--- src/rtl/logic_pipe.sv ---
// One-stage pipelined bitwise logic unit with valid/ready handshake and an XOR-accumulate checksum mode.
// Optional even-parity output on the result is enabled by defining LOGIC_PIPE_PARITY_EN.
module logic_pipe #(
   parameter int unsigned WIDTH = 32,
   parameter int unsigned CNT_W = 8
) (
   input  logic             clk,
   input  logic             rst,
   input  logic             in_valid,
   output logic             in_ready,
   input  logic [2:0]       op,
   input  logic             first,
   input  logic             last,
   input  logic [WIDTH-1:0] A,
   input  logic [WIDTH-1:0] B,
   output logic             out_valid,
   input  logic             out_ready,
   output logic [WIDTH-1:0] res,
   output logic [CNT_W-1:0] beats
`ifdef LOGIC_PIPE_PARITY_EN
   ,
   output logic             parity
`endif
);

   localparam int unsigned OP_W = 3;
   localparam logic [OP_W-1:0] OP_AND  = 3'b000;
   localparam logic [OP_W-1:0] OP_OR   = 3'b001;
   localparam logic [OP_W-1:0] OP_XOR  = 3'b010;
   localparam logic [OP_W-1:0] OP_NOR  = 3'b011;
   localparam logic [OP_W-1:0] OP_XNOR = 3'b100;
   localparam logic [OP_W-1:0] OP_ANDN = 3'b101;
   localparam logic [OP_W-1:0] OP_ACC  = 3'b110;
   localparam logic [CNT_W-1:0] CNT_MAX = {CNT_W{1'b1}};
   localparam logic [CNT_W-1:0] CNT_ONE = CNT_W'(1);

   typedef enum logic {
      IDLE  = 1'b0,
      ACCUM = 1'b1
   } state_t;

   state_t           state, state_nxt;
   logic [WIDTH-1:0] acc, acc_nxt;
   logic [CNT_W-1:0] count, count_nxt;
   logic [WIDTH-1:0] res_nxt;
   logic [CNT_W-1:0] beats_nxt;
   logic             valid_nxt;

   logic             accept;
   logic             consume;
   logic             restart;
   logic [WIDTH-1:0] acc_base;
   logic [WIDTH-1:0] acc_fold;
   logic [CNT_W-1:0] cnt_inc;
   logic [WIDTH-1:0] logic_res;

   assign in_ready = !out_valid || out_ready;
   assign accept   = in_valid && in_ready;
   assign consume  = out_valid && out_ready;

   // An accumulate beat starts fresh when no accumulation is open or first is set.
   assign restart  = (state == IDLE) || first;
   assign acc_base = restart ? '0 : acc;
   assign acc_fold = acc_base ^ A ^ B;
   assign cnt_inc  = restart ? CNT_ONE
                   : ((count == CNT_MAX) ? count : count + CNT_ONE);

   always_comb begin
      logic_res = '0;
      case (op)
         OP_AND:  logic_res = A & B;
         OP_OR:   logic_res = A | B;
         OP_XOR:  logic_res = A ^ B;
         OP_NOR:  logic_res = ~(A | B);
         OP_XNOR: logic_res = ~(A ^ B);
         OP_ANDN: logic_res = A & ~B;
         default: logic_res = '0;
      endcase
   end

   // Next-state and next-output decode; plain ops leave the accumulator untouched.
   always_comb begin
      state_nxt = state;
      acc_nxt   = acc;
      count_nxt = count;
      res_nxt   = res;
      beats_nxt = beats;
      valid_nxt = consume ? 1'b0 : out_valid;
      if (accept) begin
         if (op == OP_ACC) begin
            if (last) begin
               res_nxt   = acc_fold;
               beats_nxt = cnt_inc;
               valid_nxt = 1'b1;
               acc_nxt   = '0;
               count_nxt = '0;
               state_nxt = IDLE;
            end else begin
               acc_nxt   = acc_fold;
               count_nxt = cnt_inc;
               state_nxt = ACCUM;
            end
         end else begin
            res_nxt   = logic_res;
            beats_nxt = CNT_ONE;
            valid_nxt = 1'b1;
         end
      end
   end

   always_ff @(posedge clk or posedge rst) begin
      if (rst) begin
         state     <= IDLE;
         acc       <= '0;
         count     <= '0;
         res       <= '0;
         beats     <= '0;
         out_valid <= 1'b0;
      end else begin
         state     <= state_nxt;
         acc       <= acc_nxt;
         count     <= count_nxt;
         res       <= res_nxt;
         beats     <= beats_nxt;
         out_valid <= valid_nxt;
      end
   end

`ifdef LOGIC_PIPE_PARITY_EN
   // Parity follows res, so it holds under backpressure along with it.
   always_ff @(posedge clk or posedge rst) begin
      if (rst) begin
         parity <= 1'b0;
      end else begin
         parity <= ^res_nxt;
      end
   end
`endif

endmodule

--- config.mk ---
export PLATFORM = asap7
export DESIGN_NAME = logic_pipe
export DESIGN_NICKNAME = d
export VERILOG_FILES = /design/src/rtl/logic_pipe.sv
export SDC_FILE = /design/constraint.sdc
export NUM_CORES = 1
export LEC_CHECK = 0
export BUFFER_PORTS_ARGS = -buffer_cell BUFx2_ASAP7_75t_R
export CORE_UTILIZATION = 50
export CORNER = BC
export CTS_BUF_LIST = BUFx16f_ASAP7_75t_R
export DETAILED_ROUTE_END_ITERATION = 8
export PLACE_DENSITY = 0.72
export SLEW_MARGIN = 15
export SYNTH_ARGS = -nofsm -noshare
export SYNTH_HDL_FRONTEND = slang
export SYNTH_SLANG_ARGS = --single-unit
--- constraint.sdc ---
# times in ps, capacitances in fF
create_clock -name clk -period 169 [get_ports clk]
set_input_delay 16.9 -clock clk [delete_from_list [all_inputs] [get_ports clk]]
set_output_delay 16.9 -clock clk [all_outputs]
set_load 0.5 [all_outputs]
--- asap7_excerpts/config.mk ---
# From asap7/config.mk (excerpt)
# The design's config.mk overrides what is set with ?=.
export DONT_USE_CELLS          = *x1p*_ASAP7* *xp*_ASAP7*
export DONT_USE_CELLS          += SDF* ICG*
export IO_PLACER_H             ?= M4
export IO_PLACER_V             ?= M5
export PLACE_DENSITY ?= 0.60
export MIN_ROUTING_LAYER       ?= M2
export MIN_CLK_ROUTING_LAYER   ?= M4
export MAX_ROUTING_LAYER       ?= M7
--- asap7_excerpts/tech.lef ---
# From asap7/lef/asap7_tech_1x_201209.lef (excerpt)
LAYER M2
  TYPE ROUTING ;
  DIRECTION HORIZONTAL ;
  WIDTH 0.018 ;
  PITCH 0.045 0.036 ;
END M2
LAYER M3
  TYPE ROUTING ;
  DIRECTION VERTICAL ;
  PITCH 0.036 ;
  WIDTH 0.018 ;
END M3
LAYER M4
  TYPE ROUTING ;
  DIRECTION HORIZONTAL ;
  PITCH 0.048 ;
  WIDTH 0.024 ;
END M4
LAYER M5
  TYPE ROUTING ;
  DIRECTION VERTICAL ;
  PITCH 0.048 ;
  WIDTH 0.024 ;
END M5
LAYER M6
  TYPE ROUTING ;
  DIRECTION HORIZONTAL ;
  PITCH 0.064 ;
  WIDTH 0.032 ;
END M6
LAYER M7
  TYPE ROUTING ;
  DIRECTION VERTICAL ;
  PITCH 0.064 ;
  WIDTH 0.032 ;
  TYPE ROUTING ;
  DIRECTION VERTICAL ;
END M7
# From asap7/lef/asap7sc7p5t_28_R_1x_220121a.lef (excerpt)
SITE asap7sc7p5t
  CLASS CORE ;
  SIZE 0.054 BY 0.270 ;
END asap7sc7p5t
--- asap7_excerpts/setRC.tcl ---
# From asap7/setRC.tcl (excerpt)
# Resistance in kohm and capacitance in fF, per um of wire. Final timing uses extracted values instead.
set_layer_rc -layer M2 -resistance 4.62311E-02 -capacitance 1.84542E-01
set_layer_rc -layer M3 -resistance 3.63251E-02 -capacitance 1.53955E-01
set_layer_rc -layer M4 -resistance 2.03083E-02 -capacitance 1.89434E-01
set_layer_rc -layer M5 -resistance 1.93005E-02 -capacitance 1.71593E-01
set_layer_rc -layer M6 -resistance 1.18619E-02 -capacitance 1.76146E-01
set_layer_rc -layer M7 -resistance 1.25311E-02 -capacitance 1.47030E-01
set_wire_rc -signal -resistance 3.23151E-02 -capacitance 1.73323E-01
set_wire_rc -clock -resistance 5.13971E-02 -capacitance 1.44549E-01
--- asap7_excerpts/cells.lib ---
/* An excerpt, not the whole library; the values are those that the flow read. Cells: for some kinds
   of gate, the type with the most total area after synthesis of run 1. Some cells of the worst
   setup path after synthesis of run 1 are included. Delay tables are given for some arcs of that
   path, cut to the rows and columns near its slews and loads. Of an arc's conditions, only those
   that set its delay on the path are kept. Units and nominal conditions, the same in each file, are
   given once. Everything else is left out. */
/* asap7/lib/NLDM/asap7sc7p5t_AO_RVT_FF_nldm_211120.lib.gz */
library (asap7sc7p5t_AO_RVT_FF_nldm_211120) {
  delay_model : table_lookup;
  capacitive_load_unit (1,ff);
  leakage_power_unit : "1pW";
  time_unit : "1ps";
  voltage_unit : "1V";
  nom_temperature : 0;
  nom_voltage : 0.77;
  operating_conditions (PVT_0P77V_0C) {
    process : 1;
    temperature : 0;
    voltage : 0.77;
  }
  lu_table_template (delay_template_7x7_x1) {
    variable_1 : input_net_transition;
    variable_2 : total_output_net_capacitance;
  }
  cell (AO32x1_ASAP7_75t_R) {
    area : 0.11664;
    pin (Y) {
      direction : output;
      function : "(A1 * A2 * A3) + (B1 * B2)";
      timing () {
        related_pin : "A3";
        timing_sense : positive_unate;
        timing_type : combinational;
        when : "(A1 * A2 * B1 * !B2)";
        cell_fall (delay_template_7x7_x1) {
          index_1 ("5, 10, 20");
          index_2 ("0.72, 1.44");
          values ( \
            "21.8081, 24.2785", \
            "22.9858, 25.4616", \
            "25.3954, 27.8719" \
          );
        }
      }
    }
    pin (A1) {
      direction : input;
      capacitance : 0.555933;
      rise_capacitance : 0.551033;
      fall_capacitance : 0.555933;
    }
    pin (A2) {
      direction : input;
      capacitance : 0.469737;
      rise_capacitance : 0.469737;
      fall_capacitance : 0.466388;
    }
    pin (A3) {
      direction : input;
      capacitance : 0.517448;
      rise_capacitance : 0.517448;
      fall_capacitance : 0.513832;
    }
    pin (B1) {
      direction : input;
      capacitance : 0.485909;
      rise_capacitance : 0.485159;
      fall_capacitance : 0.485909;
    }
    pin (B2) {
      direction : input;
      capacitance : 0.443089;
      rise_capacitance : 0.443089;
      fall_capacitance : 0.437955;
    }
  }
}
/* asap7/lib/NLDM/asap7sc7p5t_INVBUF_RVT_FF_nldm_220122.lib.gz */
library (asap7sc7p5t_INVBUF_RVT_FF_nldm_211120) {
  lu_table_template (delay_template_7x7_x1) {
    variable_1 : input_net_transition;
    variable_2 : total_output_net_capacitance;
  }
  cell (BUFx6f_ASAP7_75t_R) {
    area : 0.1458;
    pin (Y) {
      direction : output;
      function : "A";
      timing () {
        related_pin : "A";
        timing_sense : positive_unate;
        timing_type : combinational;
        cell_fall (delay_template_7x7_x1) {
          index_1 ("5, 10, 20, 40");
          index_2 ("5.76, 11.52, 23.04");
          values ( \
            "13.293, 16.0337, 20.8956", \
            "14.9841, 17.745, 22.5971", \
            "18.0847, 20.795, 25.6444", \
            "22.59, 25.426, 30.38" \
          );
        }
      }
    }
    pin (A) {
      direction : input;
      capacitance : 1.33316;
      rise_capacitance : 1.33316;
      fall_capacitance : 1.32962;
    }
  }
  cell (INVx1_ASAP7_75t_R) {
    area : 0.04374;
    leakage_power () {
      value : 32.6162;
    }
    pin (Y) {
      direction : output;
      function : "!A";
    }
    pin (A) {
      direction : input;
      capacitance : 0.683716;
      rise_capacitance : 0.683678;
      fall_capacitance : 0.683716;
    }
  }
}
/* asap7/lib/NLDM/asap7sc7p5t_OA_RVT_FF_nldm_211120.lib.gz */
library (asap7sc7p5t_OA_RVT_FF_nldm_211120) {
  cell (OA22x2_ASAP7_75t_R) {
    area : 0.1458;
    leakage_power () {
      value : 128.565;
    }
    pin (Y) {
      direction : output;
      function : "(A1 * B1) + (A1 * B2) + (A2 * B1) + (A2 * B2)";
    }
    pin (A1) {
      direction : input;
      capacitance : 0.610814;
      rise_capacitance : 0.603169;
      fall_capacitance : 0.610814;
    }
    pin (A2) {
      direction : input;
      capacitance : 0.649591;
      rise_capacitance : 0.649288;
      fall_capacitance : 0.649591;
    }
    pin (B1) {
      direction : input;
      capacitance : 0.563203;
      rise_capacitance : 0.563203;
      fall_capacitance : 0.562858;
    }
    pin (B2) {
      direction : input;
      capacitance : 0.618206;
      rise_capacitance : 0.618206;
      fall_capacitance : 0.611621;
    }
  }
}
/* asap7/lib/NLDM/asap7sc7p5t_SIMPLE_RVT_FF_nldm_211120.lib.gz */
library (asap7sc7p5t_SIMPLE_RVT_FF_nldm_250407) {
  lu_table_template (delay_template_7x7) {
    variable_1 : input_net_transition;
    variable_2 : total_output_net_capacitance;
  }
  cell (AND3x1_ASAP7_75t_R) {
    area : 0.08748;
    pin (Y) {
      direction : output;
      function : "(A * B * C)";
      timing () {
        related_pin : "C";
        timing_sense : positive_unate;
        timing_type : combinational;
        cell_fall (delay_template_7x7) {
          index_1 ("5, 10");
          index_2 ("0.72, 1.44");
          values ( \
            "11.4215, 13.3751", \
            "13.1027, 15.0537" \
          );
        }
      }
    }
    pin (A) {
      direction : input;
      capacitance : 0.653322;
      rise_capacitance : 0.652422;
      fall_capacitance : 0.653322;
    }
    pin (B) {
      direction : input;
      capacitance : 0.612447;
      rise_capacitance : 0.612447;
      fall_capacitance : 0.601276;
    }
    pin (C) {
      direction : input;
      capacitance : 0.645417;
      rise_capacitance : 0.645417;
      fall_capacitance : 0.633478;
    }
  }
  cell (OR2x6_ASAP7_75t_R) {
    area : 0.17496;
    pin (Y) {
      direction : output;
      function : "(A) + (B)";
      timing () {
        related_pin : "B";
        timing_sense : positive_unate;
        timing_type : combinational;
        cell_fall (delay_template_7x7) {
          index_1 ("5, 10");
          index_2 ("2.88, 5.76");
          values ( \
            "18.3755, 20.3946", \
            "19.5842, 21.6025" \
          );
        }
      }
    }
    pin (A) {
      direction : input;
      capacitance : 1.11296;
      rise_capacitance : 1.11296;
      fall_capacitance : 1.11205;
    }
    pin (B) {
      direction : input;
      capacitance : 1.10821;
      rise_capacitance : 1.08337;
      fall_capacitance : 1.10821;
    }
  }
  cell (OR4x1_ASAP7_75t_R) {
    area : 0.10206;
    pin (Y) {
      direction : output;
      function : "(A) + (B) + (C) + (D)";
      timing () {
        related_pin : "A";
        timing_sense : positive_unate;
        timing_type : combinational;
        cell_fall (delay_template_7x7) {
          index_1 ("10, 20, 40");
          index_2 ("0.72, 1.44");
          values ( \
            "22.7491, 25.6279", \
            "25.4538, 28.3186", \
            "30.3312, 33.297" \
          );
        }
      }
      timing () {
        related_pin : "D";
        timing_sense : positive_unate;
        timing_type : combinational;
        cell_fall (delay_template_7x7) {
          index_1 ("5, 10");
          index_2 ("0.72, 1.44");
          values ( \
            "25.4774, 28.3551", \
            "26.2724, 29.148" \
          );
        }
      }
    }
    pin (A) {
      direction : input;
      capacitance : 0.65693;
      rise_capacitance : 0.65693;
      fall_capacitance : 0.65538;
    }
    pin (B) {
      direction : input;
      capacitance : 0.613645;
      rise_capacitance : 0.602144;
      fall_capacitance : 0.613645;
    }
    pin (C) {
      direction : input;
      capacitance : 0.612334;
      rise_capacitance : 0.599666;
      fall_capacitance : 0.612334;
    }
    pin (D) {
      direction : input;
      capacitance : 0.630443;
      rise_capacitance : 0.61667;
      fall_capacitance : 0.630443;
    }
  }
  cell (XOR2x2_ASAP7_75t_R) {
    area : 0.16038;
    cell_leakage_power : 157.72;
    leakage_power () {
      value : 157.72;
    }
    pin (Y) {
      direction : output;
      function : "(A * !B) + (!A * B)";
    }
    pin (A) {
      direction : input;
      capacitance : 0.995826;
      rise_capacitance : 0.918719;
      fall_capacitance : 0.995826;
    }
    pin (B) {
      direction : input;
      capacitance : 1.08174;
      rise_capacitance : 1.08174;
      fall_capacitance : 1.0752;
    }
  }
}
/* asap7/lib/NLDM/asap7sc7p5t_SEQ_RVT_FF_nldm_220123.lib */
library (asap7sc7p5t_SEQ_RVT_FF_nldm_220123) {
  lu_table_template (delay_template_7x7) {
    variable_1 : input_net_transition;
    variable_2 : total_output_net_capacitance;
  }
  cell (DFFASRHQNx1_ASAP7_75t_R) {
    area : 0.37908;
    leakage_power () {
      value : 190.671;
    }
    pin (QN) {
      direction : output;
      function : "IQN";
      timing () {
        related_pin : "CLK";
        timing_sense : non_unate;
        timing_type : rising_edge;
        cell_fall (delay_template_7x7) {
          index_1 ("5, 10, 20");
          index_2 ("2.88, 5.76");
          values ( \
            "46.7566, 56.3899", \
            "48.2945, 57.9249", \
            "51.0991, 60.73" \
          );
        }
      }
    }
    pin (CLK) {
      direction : input;
      capacitance : 0.503152;
      rise_capacitance : 0.503152;
      fall_capacitance : 0.502958;
    }
    pin (D) {
      direction : input;
      capacitance : 0.623429;
      rise_capacitance : 0.623429;
      fall_capacitance : 0.620511;
    }
    pin (RESETN) {
      direction : input;
      capacitance : 0.802909;
      rise_capacitance : 0.802909;
      fall_capacitance : 0.800303;
    }
    pin (SETN) {
      direction : input;
      capacitance : 1.16446;
      rise_capacitance : 1.16211;
      fall_capacitance : 1.16446;
    }
    ff (IQN,IQNN) {
      clear : "!SETN";
      clocked_on : "CLK";
      next_state : "!D";
      preset : "!RESETN";
    }
  }
}
Cells and area after synthesis of run 1, for the excerpt's cell types
- cells by type (library cell ; number ; area of all instances (µm²)):
    DFFASRHQNx1 ; 82 ; 31.085
    XOR2x2 ; 57 ; 9.142
    OA22x2 ; 31 ; 4.520
    INVx1 ; 103 ; 4.505
    AND3x1 ; 49 ; 4.287
    AO32x1 ; 22 ; 2.566
    BUFx6f ; 7 ; 1.021
    OR4x1 ; 7 ; 0.714
    OR2x6 ; 1 ; 0.175
    types not in the excerpt (27) ; 430 ; 45.621
    all cells ; 789 ; 103.635

Worst setup path after synthesis of run 1, arc by arc
No wires, ideal clock.
- path type: register -> register
- launch clock arrival: 0.0 ps
- arc by arc (library cell ; timing arc ; edge in and out ; slew at the input (ps) ; output load (fF) ; arc delay (ps) ; arrival at the output (ps)):
    DFFASRHQNx1 ; CLK to QN ; rise to fall ; 0.0 ; 4.91 ; 52.0 ; 52.0
    OR4x1 ; A to Y ; fall to fall ; 36.4 ; 1.33 ; 32.0 ; 84.0
    BUFx6f ; A to Y ; fall to fall ; 13.6 ; 6.90 ; 16.6 ; 100.6
    OR2x6 ; B to Y ; fall to fall ; 9.4 ; 2.98 ; 19.5 ; 120.1
    OR4x1 ; D to Y ; fall to fall ; 8.8 ; 0.63 ; 25.7 ; 145.9
    AND3x1 ; C to Y ; fall to fall ; 9.8 ; 0.98 ; 13.7 ; 159.6
    AO32x1 ; A3 to Y ; fall to fall ; 7.4 ; 0.62 ; 22.0 ; 181.6
- data arrival time: 181.6 ps
- data required time: 163.3 ps
- path slack: -18.3 ps

==> impl_metrics.tcl, run 1 <==
set metrics [dict create \
    run_status "finished with violations" \
    failed_checks "negative setup slack" \
    m3RoutedLength_mm 1.11 \
    hold_viol 0 \
    place.gp.congestion 0.562 \
    avgViaCountPerCell 7.39 \
    synth.distinct_cells 36 \
    drive_gt1_share_pct 44.9 \
    wl_per_cell_um 2.11 \
    m4WireLength_um 295 \
    cts-root-to-sink-buffers 2 \
    rsz0062_at_grt "true" \
    clockRootBuffer "BUFx16f" \
    cts_tree "built" \
    cts_num_sinks 82 \
    synth_seq_area_share_pct 30.0 \
    floorplan.die_area_um2 269 \
    drt-total-wl_mm 2.39 \
    global_route_wire_length_before_repair_mm 3.66 \
    final_net_count 1093 \
    vdd_drop_max_uv 9810 \
    timing.final.crit_period_ps 172 \
    track_usage_pct 10.6 \
    clk_latency_ps 37 \
    critical_path.endpoint_type "flop" \
    design.core.area_um2 206 \
    height_of_the_die_um 16.4 \
    grt_max_degree 27 \
    dpl.cell_count 1099 \
    area_delta_synth_final_pct 22.0 \
    upper_clock_frequency_limit_mhz 5810 \
    groute.layer.m3.usage_pct 20.1 \
    worst-slew-pin-transition_ps 90.6 \
    layout_worst_path_cycle_share_pct 102 \
    power_density_nw_per_um2 23000 \
    total_power_mw 2.90 \
    cap_violations 0 \
    route.layer.m2.wl_um 926 \
    route.vias.total 8359 \
    place_worst_setup_slack_ps -5.67 \
    ys_warn_count 1 \
    die_width_um 16.4 \
    post-route-cell-area_um2 126 \
    antenna_cells 0 \
    first_pass_iters 4 \
    holdCritPathClass "in -> reg" \
    power_leakage_nw 77.6 \
    final_antenna_net_count 0 \
    data_required_time_of_the_critical_path_ps 191 \
    floorplan.initialDensity_pct 50.4 \
    detail_route.drc_violations 0 \
    ioPinCount 115 \
    worst_hold_slack_ps 7.24 \
    post_synth_instance_area_um2 104 \
    final_max_slew_viol_count 0 \
    place_area_um2 121 \
    utilization_pct 61.5 \
    final.setup.worst_slack_ps -3.22 \
    timing_worst_setup_path_type "reg -> reg" \
    drt_iter0_markers 223 \
    grt_util_m4_pct 2.41 \
    critPathLaunchType "flop" \
    cts_buffers 9 \
    place.detailed.hpwl_mm 1.75 \
    global_route.overflow_total 0 \
    grt-busiest-layer "M2" \
    timing.critical_path.fanout_max 9 \
    setup_total_negative_slack_ps -40.0 \
    worst_slew_margin_rel_pct 71.7 \
    port_buffers 114 \
    synthCells 789 \
    htreeDepth 3 \
    setup-violations-final 21 \
    grtUsagem2_pct 27.0 \
    path_clk_slew_ps 9 \
    fin_skew_ps 2.71 \
    row_cnt 53 \
    critPathArrivalTime_ps 194 \
    synth-seq-cells 82 \
    final-instance-count-excl-fill 1131 \
    number_of_global_route_vias_before_repair 7349 \
    post_synth.cell_area_avg_um2 0.131 \
]
## per-layer routing
layer	part of all wire, %	vias to the layer above
M6	0	0
M1	-	3119
M3	46	606
M5	2.7	0
M4	12	71
M7	0	-
M2	39	4563
## timing repair
| item | CTS | global route |
|---|---|---|
| setup buffers | 5 | 4 |
| endpoints found under the setup margin | 37 | 68 |
| gates resized for setup | 1 | 16 |
| hold buffers | 2 | 0 |
| pin swaps | 2 | 13 |
| endpoints found under the hold margin | 21 | 0 |
| cloned | 0 | 5 |
## worst max-delay path, cell delays in order, from the launching register on
cell and delay, ps:
DFFASRHQNx1 51, BUFx3 26, OR3x1 23, XNOR2x2 21, AO32x1 17, OA22x2 17
## cell usage in the layout (no fill, tap or decap), types with 31 or more instances in the layout
cell | netlist | routed
NOR2x1 | 43 | 41
XNOR2x2 | 52 | 52
INVx1 | 103 | 103
OA22x2 | 31 | 31
OR3x1 | 39 | 39
XOR2x2 | 57 | 57
AO21x1 | 39 | 39
DFFASRHQNx1 | 82 | 82
BUFx3 | 7 | 44
BUFx2 | 37 | 116
TIEHIx1 | 1 | 82
AND3x1 | 49 | 48
## final timing paths
path | start | endpoint | slack, ps | cells past startpoint
hold / removal | last | beats[6]$_DFFE_PP0P_ | 7 | 2
setup reg to reg | state$_DFFE_PP0P_ | res[5]$_DFFE_PP0P_ | -3 | 5
setup / recovery | state$_DFFE_PP0P_ | res[5]$_DFFE_PP0P_ | -3 | 5
max in group asynchronous | rst | res[9]$_DFFE_PP0P_ | 99 | 4
min in group asynchronous | rst | res[29]$_DFFE_PP0P_ | 10 | 3
hold reg to reg | acc[29]$_DFFE_PP0P_ | acc[29]$_DFFE_PP0P_ | 39 | 1
## cell families (layout without fill, tap and decap cells)
group,Yosys count,in the layout,share of synthesized area (%)
compound gates,195,195,22.6
xor+xnor,109,109,16.9
buf+inv,160,314,9.03
flops,82,82,30.0
other cells,1,82,0.0422
simple gates,242,243,21.5
## synthesized netlist by cell type
| cell type | number | share of area [%] |
|---|---|---|
| INVx1 | 103 | 4.3 |
| DFFASRHQNx1 | 82 | 30 |
| XOR2x2 | 57 | 8.8 |
| XNOR2x2 | 52 | 8.0 |
| AND3x1 | 49 | 4.1 |
| NOR2x1 | 43 | 3.6 |
| AO21x1 | 39 | 3.3 |
| OR3x1 | 39 | 3.3 |
| BUFx2 | 37 | 2.6 |
| AND2x2 | 31 | 2.6 |
| OA22x2 | 31 | 4.4 |
| AO32x1 | 22 | 2.5 |
| NAND2x1 | 22 | 1.9 |
| OA21x2 | 22 | 2.2 |
| AO22x1 | 20 | 2.5 |
| OA211x2 | 17 | 1.9 |
| OR2x2 | 16 | 1.4 |
| AO221x1 | 15 | 2.1 |
| OR5x1 | 15 | 1.7 |
| AND4x1 | 13 | 1.3 |
| AO22x2 | 11 | 1.5 |
| AOI21x1 | 7 | 0.79 |
| BUFx3 | 7 | 0.59 |
| BUFx6f | 7 | 0.98 |
| OR4x1 | 7 | 0.69 |
| OAI22x1 | 6 | 0.84 |
| OAI21x1 | 5 | 0.56 |
| BUFx4f | 3 | 0.34 |
| INVx2 | 3 | 0.17 |
| NAND2x2 | 2 | 0.28 |
| AND2x4 | 1 | 0.14 |
| AND3x2 | 1 | 0.098 |
| NOR2x2 | 1 | 0.14 |
| OR2x6 | 1 | 0.17 |
| OR3x2 | 1 | 0.098 |
| TIEHIx1 | 1 | 0.042 |
## sequential cells by signal, indices dropped and copies added, names as in the netlist
register   count
acc           32
out_valid      1
count          8
beats          8
res           32
state          1
## area by class of cell
| type | instances | area [um^2] |
|---|---|---|
| Tap cell | 106 | 3.09 |
| Fill cell | 1126 | 79.1 |
| Tie cell | 82 | 3.59 |
| Multi-Input combinational cell | 547 | 63.7 |
| Clock inverter | 7 | 0.481 |
| Clock buffer | 9 | 2.89 |
| Sequential cell | 82 | 31.1 |
| Timing Repair Buffer | 192 | 16.9 |
| Inverter | 106 | 4.69 |
## power by group
part           switching [mW]  total [mW]  internal [mW]  leakage [nW]
logic                   0.518        1.19          0.676          64.8
clock network           0.330       0.831          0.501          3.25
registers              0.0797       0.880          0.800          9.54
No activity file was read; power rests on OpenSTA's default activity.
==> inputs of run 2 (changes only) <==
--- a/config.mk
+++ b/config.mk
@@ -12,4 +12,5 @@
 export DETAILED_ROUTE_END_ITERATION = 8
+export GPL_TIMING_DRIVEN = 0
 export PLACE_DENSITY = 0.72
-export SLEW_MARGIN = 15
+export SLEW_MARGIN = 10
 export SYNTH_ARGS = -nofsm -noshare
--- a/constraint.sdc
+++ b/constraint.sdc
@@ -4,2 +4,2 @@
 set_output_delay 16.9 -clock clk [all_outputs]
-set_load 0.5 [all_outputs]
+set_load 1 [all_outputs]
==> impl_metrics.tcl, run 2 (synthesis results as in run 1) <==
set metrics [dict create \
    failed_checks "negative setup slack" \
    reg2reg_setup_slack_ps -10 \
    run_status "finished with violations" \
    grt_max_degree 37 \
    crit_path_top_delay_cell "DFFASRHQNx1" \
    power_leakage_nw 78.1 \
    floorplan.die_area_um2 269 \
    mostFrequentLayoutCell "BUFx2" \
    timing_worst_setup_path_type "reg -> reg" \
    htreeDepth 3 \
    crit_chain "OA21x2, AND3x1, BUFx6f, BUFx12f, AND3x1, AO21x1, AO22x2" \
    cap_violations 0 \
    worst_slew_margin_rel_pct 77.2 \
    wl_per_cell_um 2.12 \
    final_max_slew_viol_count 0 \
    layout_common_cells "BUFx2, INVx1, DFFASRHQNx1, TIEHIx1, XOR2x2" \
    cts_num_sinks 82 \
    worst_r2r_path_depth 7 \
    comb_power_share_pct 42.2 \
    row_cnt 53 \
    origin_of_the_worst_min_delay_path "last" \
    cts_buffers 9 \
    layout_worst_path_cycle_share_pct 106 \
    place.detailed.hpwl_mm 1.79 \
    dpl.cell_count 1091 \
    setup-violations-final 60 \
    drt_iter0_markers 207 \
    height_of_the_die_um 16.4 \
    cp_num_buf_inv 2 \
    die_width_um 16.4 \
    track_usage_pct 10.8 \
    route.vias.total 8302 \
    r2r_end "acc[6]$_DFFE_PP0P_" \
    power.switching_uw 967 \
    floorplan.initialDensity_pct 50.4 \
    cell_internal_power_mw 2.02 \
    fin_skew_ps 2.91 \
    timing.critical_path.slowest_cell_delay_ps 42 \
    critPathTopFamily "compound AO/OA/AOI/OAI gates" \
    detail_route.drc_violations 0 \
    upper_clock_frequency_limit_mhz 5580 \
    cts-root-to-sink-buffers 2 \
    first_pass_iters 4 \
    utilization_pct 61.8 \
    design.core.area_um2 206 \
    timing.critical_path.fanout_max 10 \
    cts_tree "built" \
    critPathLaunchType "flop" \
    power_frac_seq_pct 29.4 \
    final.setup.worst_slack_ps -10.3 \
    holdCritPathClass "in -> reg" \
    avgViaCountPerCell 7.32 \
    critical_path.endpoint_type "flop" \
    final-instance-count-excl-fill 1134 \
    biggestRegsByFlops "acc (32), res (32)" \
    final_antenna_net_count 0 \
    power_density_nw_per_um2 23500 \
    number_of_global_route_vias_before_repair 7465 \
    m3RoutedLength_mm 1.10 \
    place.gp.congestion 0.575 \
    critPathArrivalTime_ps 203 \
    global_route_wire_length_before_repair_mm 3.72 \
    area_delta_synth_final_pct 22.7 \
    drt-total-wl_mm 2.40 \
    clk_latency_ps 39 \
    power_frac_clock_pct 28.4 \
    worstHoldPathCells 2 \
    setup_total_negative_slack_ps -269 \
    drive_gt1_share_pct 46.3 \
    route.layer.m2.wl_um 987 \
    netSwitchingFraction_pct 32.4 \
    data_required_time_of_the_critical_path_ps 193 \
    final_net_count 1096 \
    global_route.overflow_total 0 \
    place_worst_setup_slack_ps -23.1 \
    timing.final.crit_period_ps 179 \
    worst-slew-pin-transition_ps 73.0 \
    ioPinCount 115 \
    rsz0062_at_grt "true" \
    worst_r2r_startpoint "out_valid$_DFF_PP0_" \
    hold_viol 0 \
    vdd_drop_max_uv 7650 \
    antenna_cells 0 \
    worstHoldEndpoint "beats[6]$_DFFE_PP0P_" \
    m4WireLength_um 239 \
    port_buffers 113 \
    cpMostUsedCell "AND3x1" \
    path_clk_slew_ps 10 \
    clockRootBuffer "BUFx16f" \
]
-- run 2: changes by cell type in the layout (fill, tap and decap cells not counted), sizes merged --
cell	before	now
BUF	201	205
CKINVDC	0	1
INV	113	112
AND2	33	32
-- run 2: area by class of cell --
class,count,area [um^2]
fill,1132,78.4
clock buffer,9,2.89
buffer,53,5.82
inverter,106,4.69
clock inverter,7,0.758
sequential,82,31.1
tap,106,3.09
tie,82,3.59
timing repair buffer,143,11.7
multi-input combinational,546,63.5
-- run 2: timing repair --
item                                    CTS  global route
resized for setup                        26            30
setup buffers                            15             6
gates cloned                              3             2
hold buffers                              2             0
endpoints found under the hold margin    17             0
endpoints found under the setup margin   68            78
pin swaps                                21            10
-- run 2: how the worst max path moves through the flow --
| stage | start | end | slack (ps) | cells past startpoint |
|---|---|---|---|---|
| finish | out_valid$_DFF_PP0_ | acc[6]$_DFFE_PP0P_ | -10 | 7 |
| floorplan | count[0]$_DFFE_PP0P_ | count[7]$_DFFE_PP0P_ | -17 | 6 |
| global placement | rst | res[2]$_DFFE_PP0P_ | -56 | 2 |
| detailed placement | count[0]$_DFFE_PP0P_ | count[7]$_DFFE_PP0P_ | -23 | 6 |
| CTS | out_valid$_DFF_PP0_ | acc[18]$_DFFE_PP0P_ | -10 | 7 |
| global route | out_valid$_DFF_PP0_ | acc[18]$_DFFE_PP0P_ | -15 | 7 |
-- run 2: stage by stage --
step / power [mW] / hold WS, ps / instance area (um^2)
after global placement: 2.03 / 37.8 / 119
after detailed placement: 2.04 / 32.9 / 119
final: 2.99 / 3.44 / 127
after global routing: 3.07 / 2.63 / 127
after CTS: 2.94 / 1.32 / 126
after floorplan: 1.80 / 23.5 / 107
-- run 2: power groups by stage --
stage	combinational (mW)	clock (mW)	sequential [mW]
2_1_floorplan	0.915	0	0.887
3_3_place_gp	1.13	0	0.899
3_5_place_dp	1.15	0	0.891
4_1_cts	1.21	0.853	0.877
5_1_grt	1.31	0.874	0.885
6_report	1.26	0.849	0.877
-- run 2: layer usage --
metal / part of all wire [%] / vias to the layer above / track usage (%)
M7: 0 / - / 0
M6: 0 / 0 / 0
M5: 3.1 / 0 / 2.88
M4: 9.9 / 67 / 2.45
M3: 46 / 534 / 20.1
M2: 41 / 4577 / 27.8
M1: - / 3124 / -
==> inputs of run 3 (changes only) <==
- MAX_ROUTING_LAYER: default -> M5
==> impl_metrics.tcl, run 3 (synthesis results as in run 1) <==
set metrics [dict create \
    layout_common_cells "BUFx2, INVx1, DFFASRHQNx1, TIEHIx1, XOR2x2" \
    worst_r2r_startpoint "out_valid$_DFF_PP0_" \
    route.vias.total 8178 \
    cts_num_sinks 82 \
    reg2reg_setup_slack_ps -11 \
    r2r_end "acc[18]$_DFFE_PP0P_" \
    timing.final.crit_period_ps 180 \
    dpl.cell_count 1091 \
    cts-root-to-sink-buffers 2 \
    drive_gt1_share_pct 46.2 \
    layout.filler_cells 1132 \
    seqCellArea_um2 31.1 \
    power_density_nw_per_um2 23500 \
    global_route.overflow_total 0 \
    cts_tree "built" \
    origin_of_the_worst_min_delay_path "last" \
    grt-busiest-layer "M2" \
    floorplan.die_area_um2 269 \
    fin_skew_ps 4.18 \
    hold_viol 0 \
    detail_route.drc_violations 0 \
    clockRootBuffer "BUFx16f" \
    data_required_time_of_the_critical_path_ps 192 \
    total_power_mw 2.99 \
    area_delta_synth_final_pct 22.6 \
    height_of_the_die_um 16.4 \
    failed_checks "negative setup slack" \
    final_net_count 1095 \
    timing.critical_path.fanout_max 5 \
    worst-slew-pin-transition_ps 71.4 \
    crit_chain "OA21x2, AND3x1, BUFx6f, BUFx6f, AND3x1, AO21x1, AO22x1" \
    biggestRegsByFlops "acc (32), res (32)" \
    layout_worst_path_cycle_share_pct 106 \
    grt_max_degree 37 \
    timing_worst_setup_path_type "reg -> reg" \
    worstHoldPathCells 2 \
    htreeDepth 3 \
    holdCritPathClass "in -> reg" \
    number_of_global_route_vias_before_repair 7448 \
    global_route_wire_length_before_repair_mm 3.72 \
    timing.critical_path.slowest_cell_delay_ps 42 \
    first_pass_iters 4 \
    groute.layer.m3.usage_pct 20.1 \
    power_leakage_nw 78.0 \
    critPathLaunchType "flop" \
    row_cnt 53 \
    rsz0062_at_grt "true" \
    worst_slew_margin_rel_pct 77.7 \
    die_width_um 16.4 \
    wl_per_cell_um 2.12 \
    critPathArrivalTime_ps 202 \
    run_status "finished with violations" \
    upper_clock_frequency_limit_mhz 5570 \
    floorplan.initialDensity_pct 50.4 \
    drt_iter0_markers 215 \
    vdd_drop_max_uv 7650 \
    antenna_cells 0 \
    cts_buffers 9 \
    setup_total_negative_slack_ps -310 \
    track_usage_pct 14.1 \
    final.setup.worst_slack_ps -10.7 \
    final_antenna_net_count 0 \
    worstHoldEndpoint "beats[6]$_DFFE_PP0P_" \
    worst_r2r_path_depth 7 \
    path_clk_slew_ps 11 \
    setup-violations-final 58 \
    multi_input_area_um2 63.5 \
    place.gp.congestion 0.633 \
    grtUsagem2_pct 28.2 \
    cap_violations 0 \
    drt-total-wl_mm 2.40 \
    mostFrequentLayoutCell "BUFx2" \
    clk_latency_ps 40 \
    place.detailed.hpwl_mm 1.79 \
    ioPinCount 115 \
    crit_path_top_delay_cell "DFFASRHQNx1" \
    critPathTopFamily "compound AO/OA/AOI/OAI gates" \
    final_max_slew_viol_count 0 \
    critical_path.endpoint_type "flop" \
    final-instance-count-excl-fill 1133 \
    port_buffers 113 \
    design.core.area_um2 206 \
    avgViaCountPerCell 7.22 \
    cp_num_buf_inv 2 \
    grt_util_m4_pct 2.08 \
]
==> run 3: cell count changes in the layout (fill, tap and decap cells not counted) <==
cell    change
AO22x2      -1
BUFx3       -1
AO22x1      +1
==> run 3: area by class of cell <==
cell class / count / share of cell area, %
multi-input combinational: 546 / 50.0
clock buffer: 9 / 2.27
sequential: 82 / 24.5
timing repair buffer: 142 / 9.15
tie: 82 / 2.82
clock inverter: 7 / 0.597
inverter: 106 / 3.70
tap: 106 / 2.43
buffer: 53 / 4.58
==> run 3: worst max path at each step <==
stage | depth (start not counted) | start | endpoint
after floorplan | 6 | count[0]$_DFFE_PP0P_ | count[7]$_DFFE_PP0P_
after global placement | 2 | rst | res[2]$_DFFE_PP0P_
after detailed placement | 6 | count[0]$_DFFE_PP0P_ | count[7]$_DFFE_PP0P_
after CTS | 7 | out_valid$_DFF_PP0_ | acc[18]$_DFFE_PP0P_
after global routing | 7 | out_valid$_DFF_PP0_ | acc[18]$_DFFE_PP0P_
final | 7 | out_valid$_DFF_PP0_ | acc[18]$_DFFE_PP0P_
==> run 3: metrics by stage <==
| stage | area, um^2 | setup WS [ps] | hold slack, ps | utilization, % |
|---|---|---|---|---|
| after CTS | 126 | -9.88 | 1.25 | 61.2 |
| after global routing | 127 | -15.4 | 1.97 | 61.8 |
| after global placement | 119 | -56.5 | 37.9 | 57.8 |
| final | 127 | -10.7 | 2.84 | 61.8 |
| after floorplan | 107 | -17.3 | 23.5 | - |
| after detailed placement | 119 | -23.1 | 32.9 | 58.1 |
==> run 3: timing repair <==
| action | in CTS | in global routing |
|---|---|---|
| gates cloned | 3 | 2 |
| pin swaps | 21 | 12 |
| endpoints found under the hold margin | 17 | 0 |
| endpoints found under the setup margin | 68 | 77 |
| hold buffers | 2 | 0 |
| setup buffers | 15 | 5 |
| resized for setup | 26 | 29 |
==> run 3: metal layers <==
metal  share of wire [%]  up-vias  routed length (um)
M1                     -     3122                   -
M2                    42     4469                1010
M3                    46      515                1090
M4                   9.1       72                 219
M5                   3.3        0                  78
M6                     0        0                   0
M7                     0        -                   0
==> run 3: power breakdown <==
group | switching (mW) | leakage, nW | total (mW) | internal (mW)
sequential | 0.0773 | 9.54 | 0.877 | 0.799
combinational | 0.545 | 65.1 | 1.26 | 0.715
clock | 0.344 | 3.32 | 0.848 | 0.505
total | 0.966 | 78.0 | 2.99 | 2.02
